===== src/rtl/counter_updown_mod_if.sv =====
// Control/status bundle for counter_updown_mod: the master drives the controls
// and the slave (the counter) returns the count and the status flags.
interface counter_updown_mod_if #(
   parameter int unsigned WIDTH = 4
);
   logic             clear;
   logic             load;
   logic [WIDTH-1:0] load_data;
   logic             enable;
   logic             up_down;
   logic [WIDTH-1:0] count;
   logic             tc;
   logic             wrap;
   logic             limit_seen;

   modport master (
      output clear, load, load_data, enable, up_down,
      input  count, tc, wrap, limit_seen
   );

   modport slave (
      input  clear, load, load_data, enable, up_down,
      output count, tc, wrap, limit_seen
   );
endinterface


===== src/rtl/counter_updown_mod.sv =====
// Up/down counter with clamped parallel load, synchronous clear, programmable
// modulus, wrap-or-saturate limits, terminal-count strobe and limit flags.
module counter_updown_mod #(
   parameter int unsigned WIDTH    = 4,
   parameter int unsigned MOD_MAX  = 2**WIDTH - 1,
   parameter int unsigned SATURATE = 0
) (
   input  logic                 clk_i,
   input  logic                 reset_n_i,
   counter_updown_mod_if.slave  bus_if
);

   localparam logic [WIDTH-1:0] MAX_C = WIDTH'(MOD_MAX);
   localparam logic [WIDTH-1:0] ONE_C = WIDTH'(1);

   logic [WIDTH-1:0] count_q;
   logic [WIDTH-1:0] count_d;
   logic             wrap_q;
   logic             wrap_d;
   logic             limit_seen_q;
   logic             limit_seen_d;
   logic             limit_cond;
   logic             limit_evt;

   // Loads above the modulus are clamped so count never exceeds MOD_MAX.
   function automatic logic [WIDTH-1:0] clamp_load(input logic [WIDTH-1:0] d);
      return (d > MAX_C) ? MAX_C : d;
   endfunction

   function automatic logic [WIDTH-1:0] step_count(input logic [WIDTH-1:0] cur,
                                                     input logic            up);
      logic [WIDTH-1:0] nxt;
      if (up) begin
         if (cur == MAX_C) nxt = (SATURATE != 0) ? cur : '0;
         else              nxt = cur + ONE_C;
      end else begin
         if (cur == '0)    nxt = (SATURATE != 0) ? cur : MAX_C;
         else              nxt = cur - ONE_C;
      end
      return nxt;
   endfunction

   assign limit_cond = bus_if.up_down ? (count_q == MAX_C) : (count_q == '0);
   assign limit_evt  = bus_if.enable & ~bus_if.load & ~bus_if.clear & limit_cond;

   always_comb begin
      count_d      = count_q;
      wrap_d       = 1'b0;
      limit_seen_d = limit_seen_q;
      if (bus_if.clear) begin
         count_d      = '0;
         limit_seen_d = 1'b0;
      end else if (bus_if.load) begin
         count_d = clamp_load(bus_if.load_data);
      end else if (bus_if.enable) begin
         count_d = step_count(count_q, bus_if.up_down);
         wrap_d  = limit_evt;
         if (limit_evt) limit_seen_d = 1'b1;
      end
   end

   always_ff @(posedge clk_i or negedge reset_n_i) begin
      if (!reset_n_i) begin
         count_q      <= '0;
         wrap_q       <= 1'b0;
         limit_seen_q <= 1'b0;
      end else begin
         count_q      <= count_d;
         wrap_q       <= wrap_d;
         limit_seen_q <= limit_seen_d;
      end
   end

   // tc is deliberately not gated by load/clear so it flags the limit state itself.
   assign bus_if.count      = count_q;
   assign bus_if.tc         = bus_if.enable & limit_cond;
   assign bus_if.wrap       = wrap_q;
   assign bus_if.limit_seen = limit_seen_q;

endmodule

===== src/flat_wrapper.sv =====
// flat-port wrapper written by rule: the top's interface ports become plain ports
module counter_updown_mod_flat 
#(
   parameter int unsigned WIDTH    = 4,
   parameter int unsigned MOD_MAX  = 2**WIDTH - 1,
   parameter int unsigned SATURATE = 0
)
  (clk_i, reset_n_i, bus_if_clear, bus_if_load, bus_if_load_data, bus_if_enable, bus_if_up_down, bus_if_count, bus_if_tc, bus_if_wrap, bus_if_limit_seen);
  counter_updown_mod_if #(.WIDTH(WIDTH)) bus_if_i ();
  input  logic clk_i;
  input  logic reset_n_i;
  input wire logic [$bits(bus_if_i.clear)-1:0] bus_if_clear;
  input wire logic [$bits(bus_if_i.load)-1:0] bus_if_load;
  input wire logic [$bits(bus_if_i.load_data)-1:0] bus_if_load_data;
  input wire logic [$bits(bus_if_i.enable)-1:0] bus_if_enable;
  input wire logic [$bits(bus_if_i.up_down)-1:0] bus_if_up_down;
  output wire logic [$bits(bus_if_i.count)-1:0] bus_if_count;
  output wire logic [$bits(bus_if_i.tc)-1:0] bus_if_tc;
  output wire logic [$bits(bus_if_i.wrap)-1:0] bus_if_wrap;
  output wire logic [$bits(bus_if_i.limit_seen)-1:0] bus_if_limit_seen;
  assign bus_if_i.clear = bus_if_clear;
  assign bus_if_i.load = bus_if_load;
  assign bus_if_i.load_data = bus_if_load_data;
  assign bus_if_i.enable = bus_if_enable;
  assign bus_if_i.up_down = bus_if_up_down;
  assign bus_if_count = bus_if_i.count;
  assign bus_if_tc = bus_if_i.tc;
  assign bus_if_wrap = bus_if_i.wrap;
  assign bus_if_limit_seen = bus_if_i.limit_seen;
  counter_updown_mod #(.WIDTH(WIDTH), .MOD_MAX(MOD_MAX), .SATURATE(SATURATE)) u_core (.clk_i(clk_i), .reset_n_i(reset_n_i), .bus_if(bus_if_i));
endmodule

===== config.mk =====
export PLATFORM = ihp-sg13g2
export DESIGN_NAME = counter_updown_mod_flat
export DESIGN_NICKNAME = d
export VERILOG_FILES = /design/src/rtl/counter_updown_mod_if.sv /design/src/rtl/counter_updown_mod.sv /design/src/flat_wrapper.sv
export SDC_FILE = /design/constraint.sdc
export NUM_CORES = 1
export LEC_CHECK = 0
export BUFFER_PORTS_ARGS = -buffer_cell sg13g2_buf_4
export CAP_MARGIN = 20
export CORE_AREA = 18 18 81 84
export DETAILED_ROUTE_END_ITERATION = 6
export DIE_AREA = 0 0 99 102
export PLACE_DENSITY = 0.39
export SLEW_MARGIN = 20
export SYNTH_ARGS = -nofsm -noshare
export SYNTH_HDL_FRONTEND = slang
export SYNTH_SLANG_ARGS = --single-unit
export TNS_END_PERCENT = 10

===== constraint.sdc =====
create_clock -name clk_i -period 1.5 [get_ports clk_i]
set_input_delay 0.3 -clock clk_i [delete_from_list [all_inputs] [get_ports clk_i]]
set_output_delay 0.3 -clock clk_i [all_outputs]
set_load 0.01 [all_outputs]

## After elaboration in Yosys (flattened, before gate mapping)

Index checks and enable logic that the tools add are counted.

- Flip-flop bits (word level): 6
- Input port bits: 10
- Output and inout port bits: 7
- Logic and storage cells: 32

- Add/sub/neg operators: 2
- Equal/unequal tests: 2
- Muxes and demuxes: 14
- Bitwise logic cells: 6
- Reduce and logical (&&, ||, !) cells: 5

Operators with widths:

| kind | count |
|---|---|
| 4-bit two-way mux | 6 |
| 1-bit two-way mux | 8 |
| 4-bit by 1-bit adder with 4-bit output (second input constant) | 1 |
| 1-bit bitwise AND | 4 |
| 4-bit equality test (second input constant) | 1 |
| 4-bit zero test | 1 |
| 2-bit nonzero test | 2 |
| 4-bit by 1-bit subtractor with 4-bit output (second input constant) | 1 |
| 3-bit AND reduction | 1 |
| 3-bit nonzero test | 1 |
| 2-bit inequality test (second input constant) | 1 |
| 1-bit inverter | 2 |

## Longest topological paths before layout

Gate-level depths: netlist (run 1).

- Depth after elaboration: 8
- Mapped depth: 4
- Mapped depth without buffers: 4

## Least setup slack after synthesis (run 1)

Ideal clock, no wire load.

- Kind: input to output
- Start point: input port bus_if_up_down
- End point: output port bus_if_tc
- Data arrival time: 680 ps
- Required time: 1200 ps
- Path slack: 520 ps
- Cell stages on the path: 3
- Path buffers: 0
- Path through: nor4_2 > mux2_1 > and2_1

- Word-level cells in the longest chain between the ends: 2

Ends and longest elaborated chain:

| what | line | RTL |
|---|---|---|
| from (decl) | flat_wrapper.sv:16 | `input wire logic [$bits(bus_if_i.up_down)-1:0] bus_if_up_down;` |
| 1-bit two-way mux | counter_updown_mod.sv:43 | `assign limit_cond = bus_if.up_down ? (count_q == MAX_C) : (count_q == '0);` |
| 1-bit bitwise AND | counter_updown_mod.sv:76 | `assign bus_if.tc = bus_if.enable & limit_cond;` |
| to (decl) | flat_wrapper.sv:18 | `output wire logic [$bits(bus_if_i.tc)-1:0] bus_if_tc;` |

Every way passes these cells.

## Worst setup path in the final report (run 1)

- Start point: register u_core.count_q[0], in the netlist u_core.bus_if.count[0]
- End point: output port bus_if_tc

- Word-level cells in the longest chain between the ends: 3
- Elaborated cells between the ends (all ways): 4
- Those cells by class: 1 x eq/ne; 1 x mux; 1 x bitwise; 1 x reduce/logical

Ends and longest elaborated chain:

| what | line | RTL |
|---|---|---|
| from (decl) | counter_updown_mod.sv:16 | `logic [WIDTH-1:0] count_q;` |
| from (signal assigned) | counter_updown_mod.sv:68 | `count_q <= count_d;` |
| 4-bit equality test / 4-bit zero test (equally long branches) | counter_updown_mod.sv:43 |  |
| 1-bit two-way mux (*) | counter_updown_mod.sv:43 |  |
| 1-bit bitwise AND (*) | counter_updown_mod.sv:76 |  |

Mark *: on every way between the ends. The rest lies on a longest branch, timed or not.

==> impl_metrics.ini, run 1 <==
[logic_synthesis]
synth_mux_area_share_pct = 2.96
avgSynthCellArea_um2 = 16.6
netlist_area_um2 = 613
synth_comb_area_leader = simple AND/OR/NAND/NOR gates
ys_seq_elements = 6
synthXorXnorAreaFrac_pct = 9.47
synth_nets = 47
yosys_warnings = 1
synth-compound-area-share_pct = 13.3
synthCells = 37
yosysUniqueCellTypes = 16
synth-simple-area-share_pct = 22.5
ys_seq_area_share_pct = 47.9

[clock_tree]
path_clk_slew_ns = 0.04
clk_latency_ns = 0.14
htree_levels = 1
postCtsSetupBuffers = 0
ctsHoldBuffers = 0
cts.sinks = 6
ctsLongestPathBuffers = 2
cts_tree = done
cts_made_buffers = 3
ctsResizeCount = 0
root_buffer = buf_2

[timing]
timing.slew.headroom_pct = 94.2
final_hold_viol_count = 0
fmax_mhz = 826
skew_ns = 0.000782
fin_tns_setup_ns = 0
tightest_slew_ns = 0.145
fin_hold_ws_ns = 0.295
rsz0062_at_grt = false
final_max_slew_viol_count = 0
fanout_violations = 0
fin_crit_ns = 1.21
timing.final.crit_share_pct = 80.8
setup_viol = 0

[final_layout]
layout.nets = 68
drive_above_1_share_pct = 39.3
design_area_um2 = 873
area_growth_pct = 42.3
layout.cells.non_filler = 56
diodes = 0

[grt]
grt_pass1_vias = 336
metal3_usage_pct = 3.34
grt_max_degree = 8
antenna_found_initial = 0
use_metal4_pct = 0
grt_pass1_wl_um = 2200
track_usage_pct = 2.15
grt_overflow_total = 0
metal2_usage_pct = 5.45
busiest_layer = Metal2

[die]
tap_cells = 0
die_x_um = 99
dieArea_mm2 = 0.0101
die_h_um = 102
rows = 17
design.core.area_mm2 = 0.00401
initial_core_util_pct = 15.3
io_pins = 17

[detailed_routing]
wl_per_cell_um = 24.3
vias = 297
viasPerCell = 5.30
drt-pass1-iter-count = 2
antenna_left = 0
drc = 0
dr.first_iter.drc_count = 17
wl_um = 1360

[hold_path]
hp-class = reg2reg

[placement]
hpwlAfterDp_um = 1120
place.gp.congestion = 0.467
place_area_um2 = 846
portBuffers = 16
dpl.cell_count = 53

[worst_setup_path]
worstPathRequired_ns = 1.20
startpoint_type = flip-flop
cp.arrival_ns = 0.91
path_class = reg2out
cp-end-kind = primary output
cp_max_fo = 7

[power_and_ir_drop]
irDropWorstVdd_v = 0.00140
leakage_nw = 200
power_density_mw_per_mm2 = 421

[run_status]
status = finished clean

[flow_run]
maxCapViolCount = 0
through the flow:
| step | utilization, % | worst slack, ns | total power (W) |
|---|---|---|---|
| after floorplan | - | 0.520 | 0.000261 |
| after global placement | 21.1 | 0.355 | 0.000299 |
| after detailed placement | 21.1 | 0.337 | 0.000298 |
| after CTS | 21.8 | 0.277 | 0.000371 |
| after global routing | 21.8 | 0.216 | 0.000386 |
| final | 21.8 | 0.289 | 0.000367 |
final timing paths:
check	to	slack, ns	start	depth (start not counted)
setup / recovery	bus_if_tc	0.29	u_core.bus_if.count[0]$_DFFE_PN0P_	4
hold / removal	u_core.bus_if.limit_seen$_DFFE_PN0P_	0.29	u_core.bus_if.limit_seen$_DFFE_PN0P_	2
setup reg to reg	u_core.bus_if.limit_seen$_DFFE_PN0P_	0.56	u_core.bus_if.count[0]$_DFFE_PN0P_	4
hold reg to reg	u_core.bus_if.limit_seen$_DFFE_PN0P_	0.29	u_core.bus_if.limit_seen$_DFFE_PN0P_	2
max in group asynchronous	u_core.bus_if.count[1]$_DFFE_PN0P_	1.12	reset_n_i	1
min in group asynchronous	u_core.bus_if.wrap$_DFF_PN0_	0.36	reset_n_i	1
kinds of logic after synthesis:
group                  Yosys count
AND/OR/NAND/NOR                 13
AO/OA/AOI/OAI                    9
flip-flops                       6
XOR/XNOR                         4
buffers and inverters            4
multiplexers                     1
state kept, by name, summed over array words and instances, names as in the netlist:
signal / count
u_core.bus_if.limit_seen: 1
u_core.bus_if.wrap: 1
u_core.bus_if.count: 4
layout make-up:
type	count	area (um^2)
clock buffers	3	27.2
flip-flops and latches	6	294
inverters	4	23.6
repair buffers	16	232
fillers	292	3140
multi-input cells	27	296
critical path: stages (launching register included):
cell and delay (ns):
dfrbpq_1 0.26, and4_2 0.22, mux2_1 0.11, and2_1 0.09, buf_4 0.09
cell usage in the layout, fill, tap and decap left out:
cell       n
xnor2_1    1
a21oi_1    5
and3_1     2
mux2_1     1
buf_2      3
nand3_1    1
buf_4     16
nor3_1     3
nor2_1     2
xor2_1     3
inv_2      1
nor4_2     1
and2_1     1
nand2_1    2
dfrbpq_1   6
and4_2     1
o21ai_1    4
inv_1      3
metal layers:
layer | routed length (um) | up-vias | share of wire [%]
Metal3 | 659 | 2 | 48
Metal1 | - | 172 | -
Metal2 | 693 | 123 | 51
Metal5 | 0 | - | 0
Metal4 | 6 | 0 | 0.44
Yosys cell counts (all sizes together):
| cell type | n | share of area (%) |
|---|---|---|
| a21oi | 5 | 7.4 |
| and2 | 1 | 1.5 |
| and3 | 2 | 4.1 |
| and4 | 1 | 2.7 |
| dfrbpq | 6 | 48 |
| inv | 4 | 3.8 |
| mux2 | 1 | 3.0 |
| nand2 | 2 | 2.4 |
| nand3 | 1 | 1.5 |
| nor2 | 2 | 2.4 |
| nor3 | 3 | 4.4 |
| nor4 | 1 | 3.6 |
| o21ai | 4 | 5.9 |
| xnor2 | 1 | 2.4 |
| xor2 | 3 | 7.1 |
power by group:
part | switching, W | total [W] | internal (W)
combinational | 0.0000245 | 0.0000595 | 0.0000350
sequential | 0.00000809 | 0.000236 | 0.000228
clock | 0.0000325 | 0.0000719 | 0.0000392
total | 0.0000651 | 0.000367 | 0.000302
No activity file was read; power rests on OpenSTA's default activity.
==> run 2, diff against run 1 <==
--- a/config.mk
+++ b/config.mk
@@ -10,7 +10,7 @@
 export CORE_AREA = 18 18 81 84
 export DETAILED_ROUTE_END_ITERATION = 6
 export DIE_AREA = 0 0 99 102
-export PLACE_DENSITY = 0.39
+export PLACE_DENSITY = 0.4
 export SLEW_MARGIN = 20
 export SYNTH_ARGS = -nofsm -noshare
 export SYNTH_HDL_FRONTEND = slang
==> constraint.sdc (replaced) <==
create_clock -name clk_i -period 1.05 [get_ports clk_i]
set_input_delay 0.21 -clock clk_i [delete_from_list [all_inputs] [get_ports clk_i]]
set_output_delay 0.21 -clock clk_i [all_outputs]
set_load 0.01 [all_outputs]
==> impl_metrics.ini, run 2 (synthesized netlist as in run 1, its figures left out) <==
[hold_path]
hp-start = bus_if_clear
hp-class = in2reg
hold_depth = 2
hold_end = u_core.bus_if.limit_seen$_DFFE_PN0P_

[placement]
place_area_um2 = 860
portBuffers = 16
hpwlAfterDp_um = 1150
place.gp.congestion = 0.467

[final_layout]
largest_register_ffs = 4
diodes = 0
final_core_utilization_pct = 22.6
drive_above_1_share_pct = 41.7
layout_commonest_cell = buf_4
nFillCells = 295
layout_common_cells = buf_4, a21oi_1, o21ai_1, buf_1
layout.nets = 72
area_growth_pct = 47.9
design_area_um2 = 907

[timing]
skew_ns = 0.00634
final_hold_viol_count = 0
fin_tns_setup_ns = 0
fmax_mhz = 982
fanout_violations = 0
fin_crit_ns = 1.02
timing.slew.headroom_pct = 95.1
final_max_slew_viol_count = 0
setup_viol = 0
tightest_slew_ns = 0.123
timing.final.crit_share_pct = 97.0
rsz0062_at_grt = true

[run_status]
status = finished clean

[clock_tree]
cts.sinks = 6
clk_latency_ns = 0.15
htree_levels = 1
root_buffer = buf_2
ctsLongestPathBuffers = 2
cts_made_buffers = 3
cts_tree = done
path_clk_slew_ns = 0.04

[detailed_routing]
wl_metal3_um = 747
wl_um = 1420
dr.first_iter.drc_count = 11
wl_per_cell_um = 23.6
antenna_left = 0
dr_wl_metal4_um = 0
drc = 0
vias = 319
drt-pass1-iter-count = 2
viasPerCell = 5.32
metal2Wirelength_um = 669

[die]
io_pins = 17
dieArea_mm2 = 0.0101
die_h_um = 102
rows = 17
tap_cells = 0
die_x_um = 99
design.core.area_mm2 = 0.00401
initial_core_util_pct = 15.3

[grt]
grt_overflow_total = 0
grt_max_degree = 8
grt_pass1_wl_um = 2280
track_usage_pct = 2.24
antenna_found_initial = 0
grt_pass1_vias = 369

[power_and_ir_drop]
irDropWorstVdd_v = 0.00542
leakage_nw = 197
power_density_mw_per_mm2 = 595

[flow_run]
maxCapViolCount = 0

[worst_setup_path]
rr_worst_depth = 5
path_class = reg2out
r2r_end = u_core.bus_if.limit_seen$_DFFE_PN0P_
worstPathRequired_ns = 0.84
reg2reg_from = u_core.bus_if.count[2]$_DFFE_PN0P_
ff2ff_setup_slack_ns = 0.16
startpoint_type = flip-flop
cp_max_fo = 3
cp.arrival_ns = 0.81
cp-end-kind = primary output
max_stage_delay_ns = 0.19
slowest_stage = dfrbpq_2
worstPathCellList = and4_2, mux2_1, and2_1, buf_4
==> run 2: changes by cell type in the layout (fill, tap and decap cells not counted) <==
cell      change
buf_1         +4
dfrbpq_1      -3
dfrbpq_2      +3
==> run 2: worst max-delay path, delay by kind of cell (launching register included) <==
family / cells / cell delay [ns]
AND/OR/NAND/NOR: 2 / 0.28
flip-flops: 1 / 0.19
multiplexers: 1 / 0.10
buffers and inverters: 1 / 0.09
==> run 2: per-layer routing <==
| layer | global-route usage, % | share of wire (%) | vias up |
|---|---|---|---|
| Metal1 | - | - | 181 |
| Metal2 | 4.47 | 47 | 138 |
| Metal3 | 4.46 | 53 | 0 |
| Metal4 | 0 | 0 | 0 |
| Metal5 | 0 | 0 | - |
==> run 2: per-stage QoR <==
step	worst slack (ns)	cells	total power, W	hold slack [ns]
detailed placement	0.0692	55	0.000429	0.284
CTS	0.00371	59	0.000543	0.198
global placement	0.0848	55	0.000429	0.279
floorplan	0.169	37	0.000373	0.263
finish	0.0315	60	0.000540	0.202
global route	-0.0243	60	0.000567	0.194
==> run 2: layout make-up <==
| type | count | area, um^2 | area share [%] |
|---|---|---|---|
| inverters | 4 | 23.6 | 2.60 |
| repair buffers | 20 | 261 | 28.8 |
| clock buffers | 3 | 27.2 | 3.00 |
| flip-flops and latches | 6 | 299 | 33.0 |
| multi-input cells | 27 | 296 | 32.6 |
==> run 2: power breakdown <==
| group | internal [W] | switching, W | total, W |
|---|---|---|---|
| sequential | 0.000328 | 0.00000681 | 0.000335 |
| clock | 0.0000561 | 0.0000536 | 0.000110 |
| combinational | 0.0000537 | 0.0000415 | 0.0000951 |
==> run 2: worst max-delay path by stage <==
stage,depth (start not counted),end,from,slack (ns)
floorplan,3,bus_if_tc,u_core.bus_if.count[0]$_DFFE_PN0P_,0.17
global placement,5,bus_if_tc,bus_if_up_down,0.08
detailed placement,5,bus_if_tc,bus_if_up_down,0.07
CTS,4,bus_if_tc,u_core.bus_if.count[0]$_DFFE_PN0P_,0.004
global route,4,bus_if_tc,u_core.bus_if.count[2]$_DFFE_PN0P_,-0.02
finish,4,bus_if_tc,u_core.bus_if.count[2]$_DFFE_PN0P_,0.03
==> run 2: timing repair <==
item,4_1_cts,5_1_grt
pin swaps,0,2
endpoints found under the setup margin,1,1
hold buffers,0,0
setup buffers,1,1
gates resized for setup,3,0
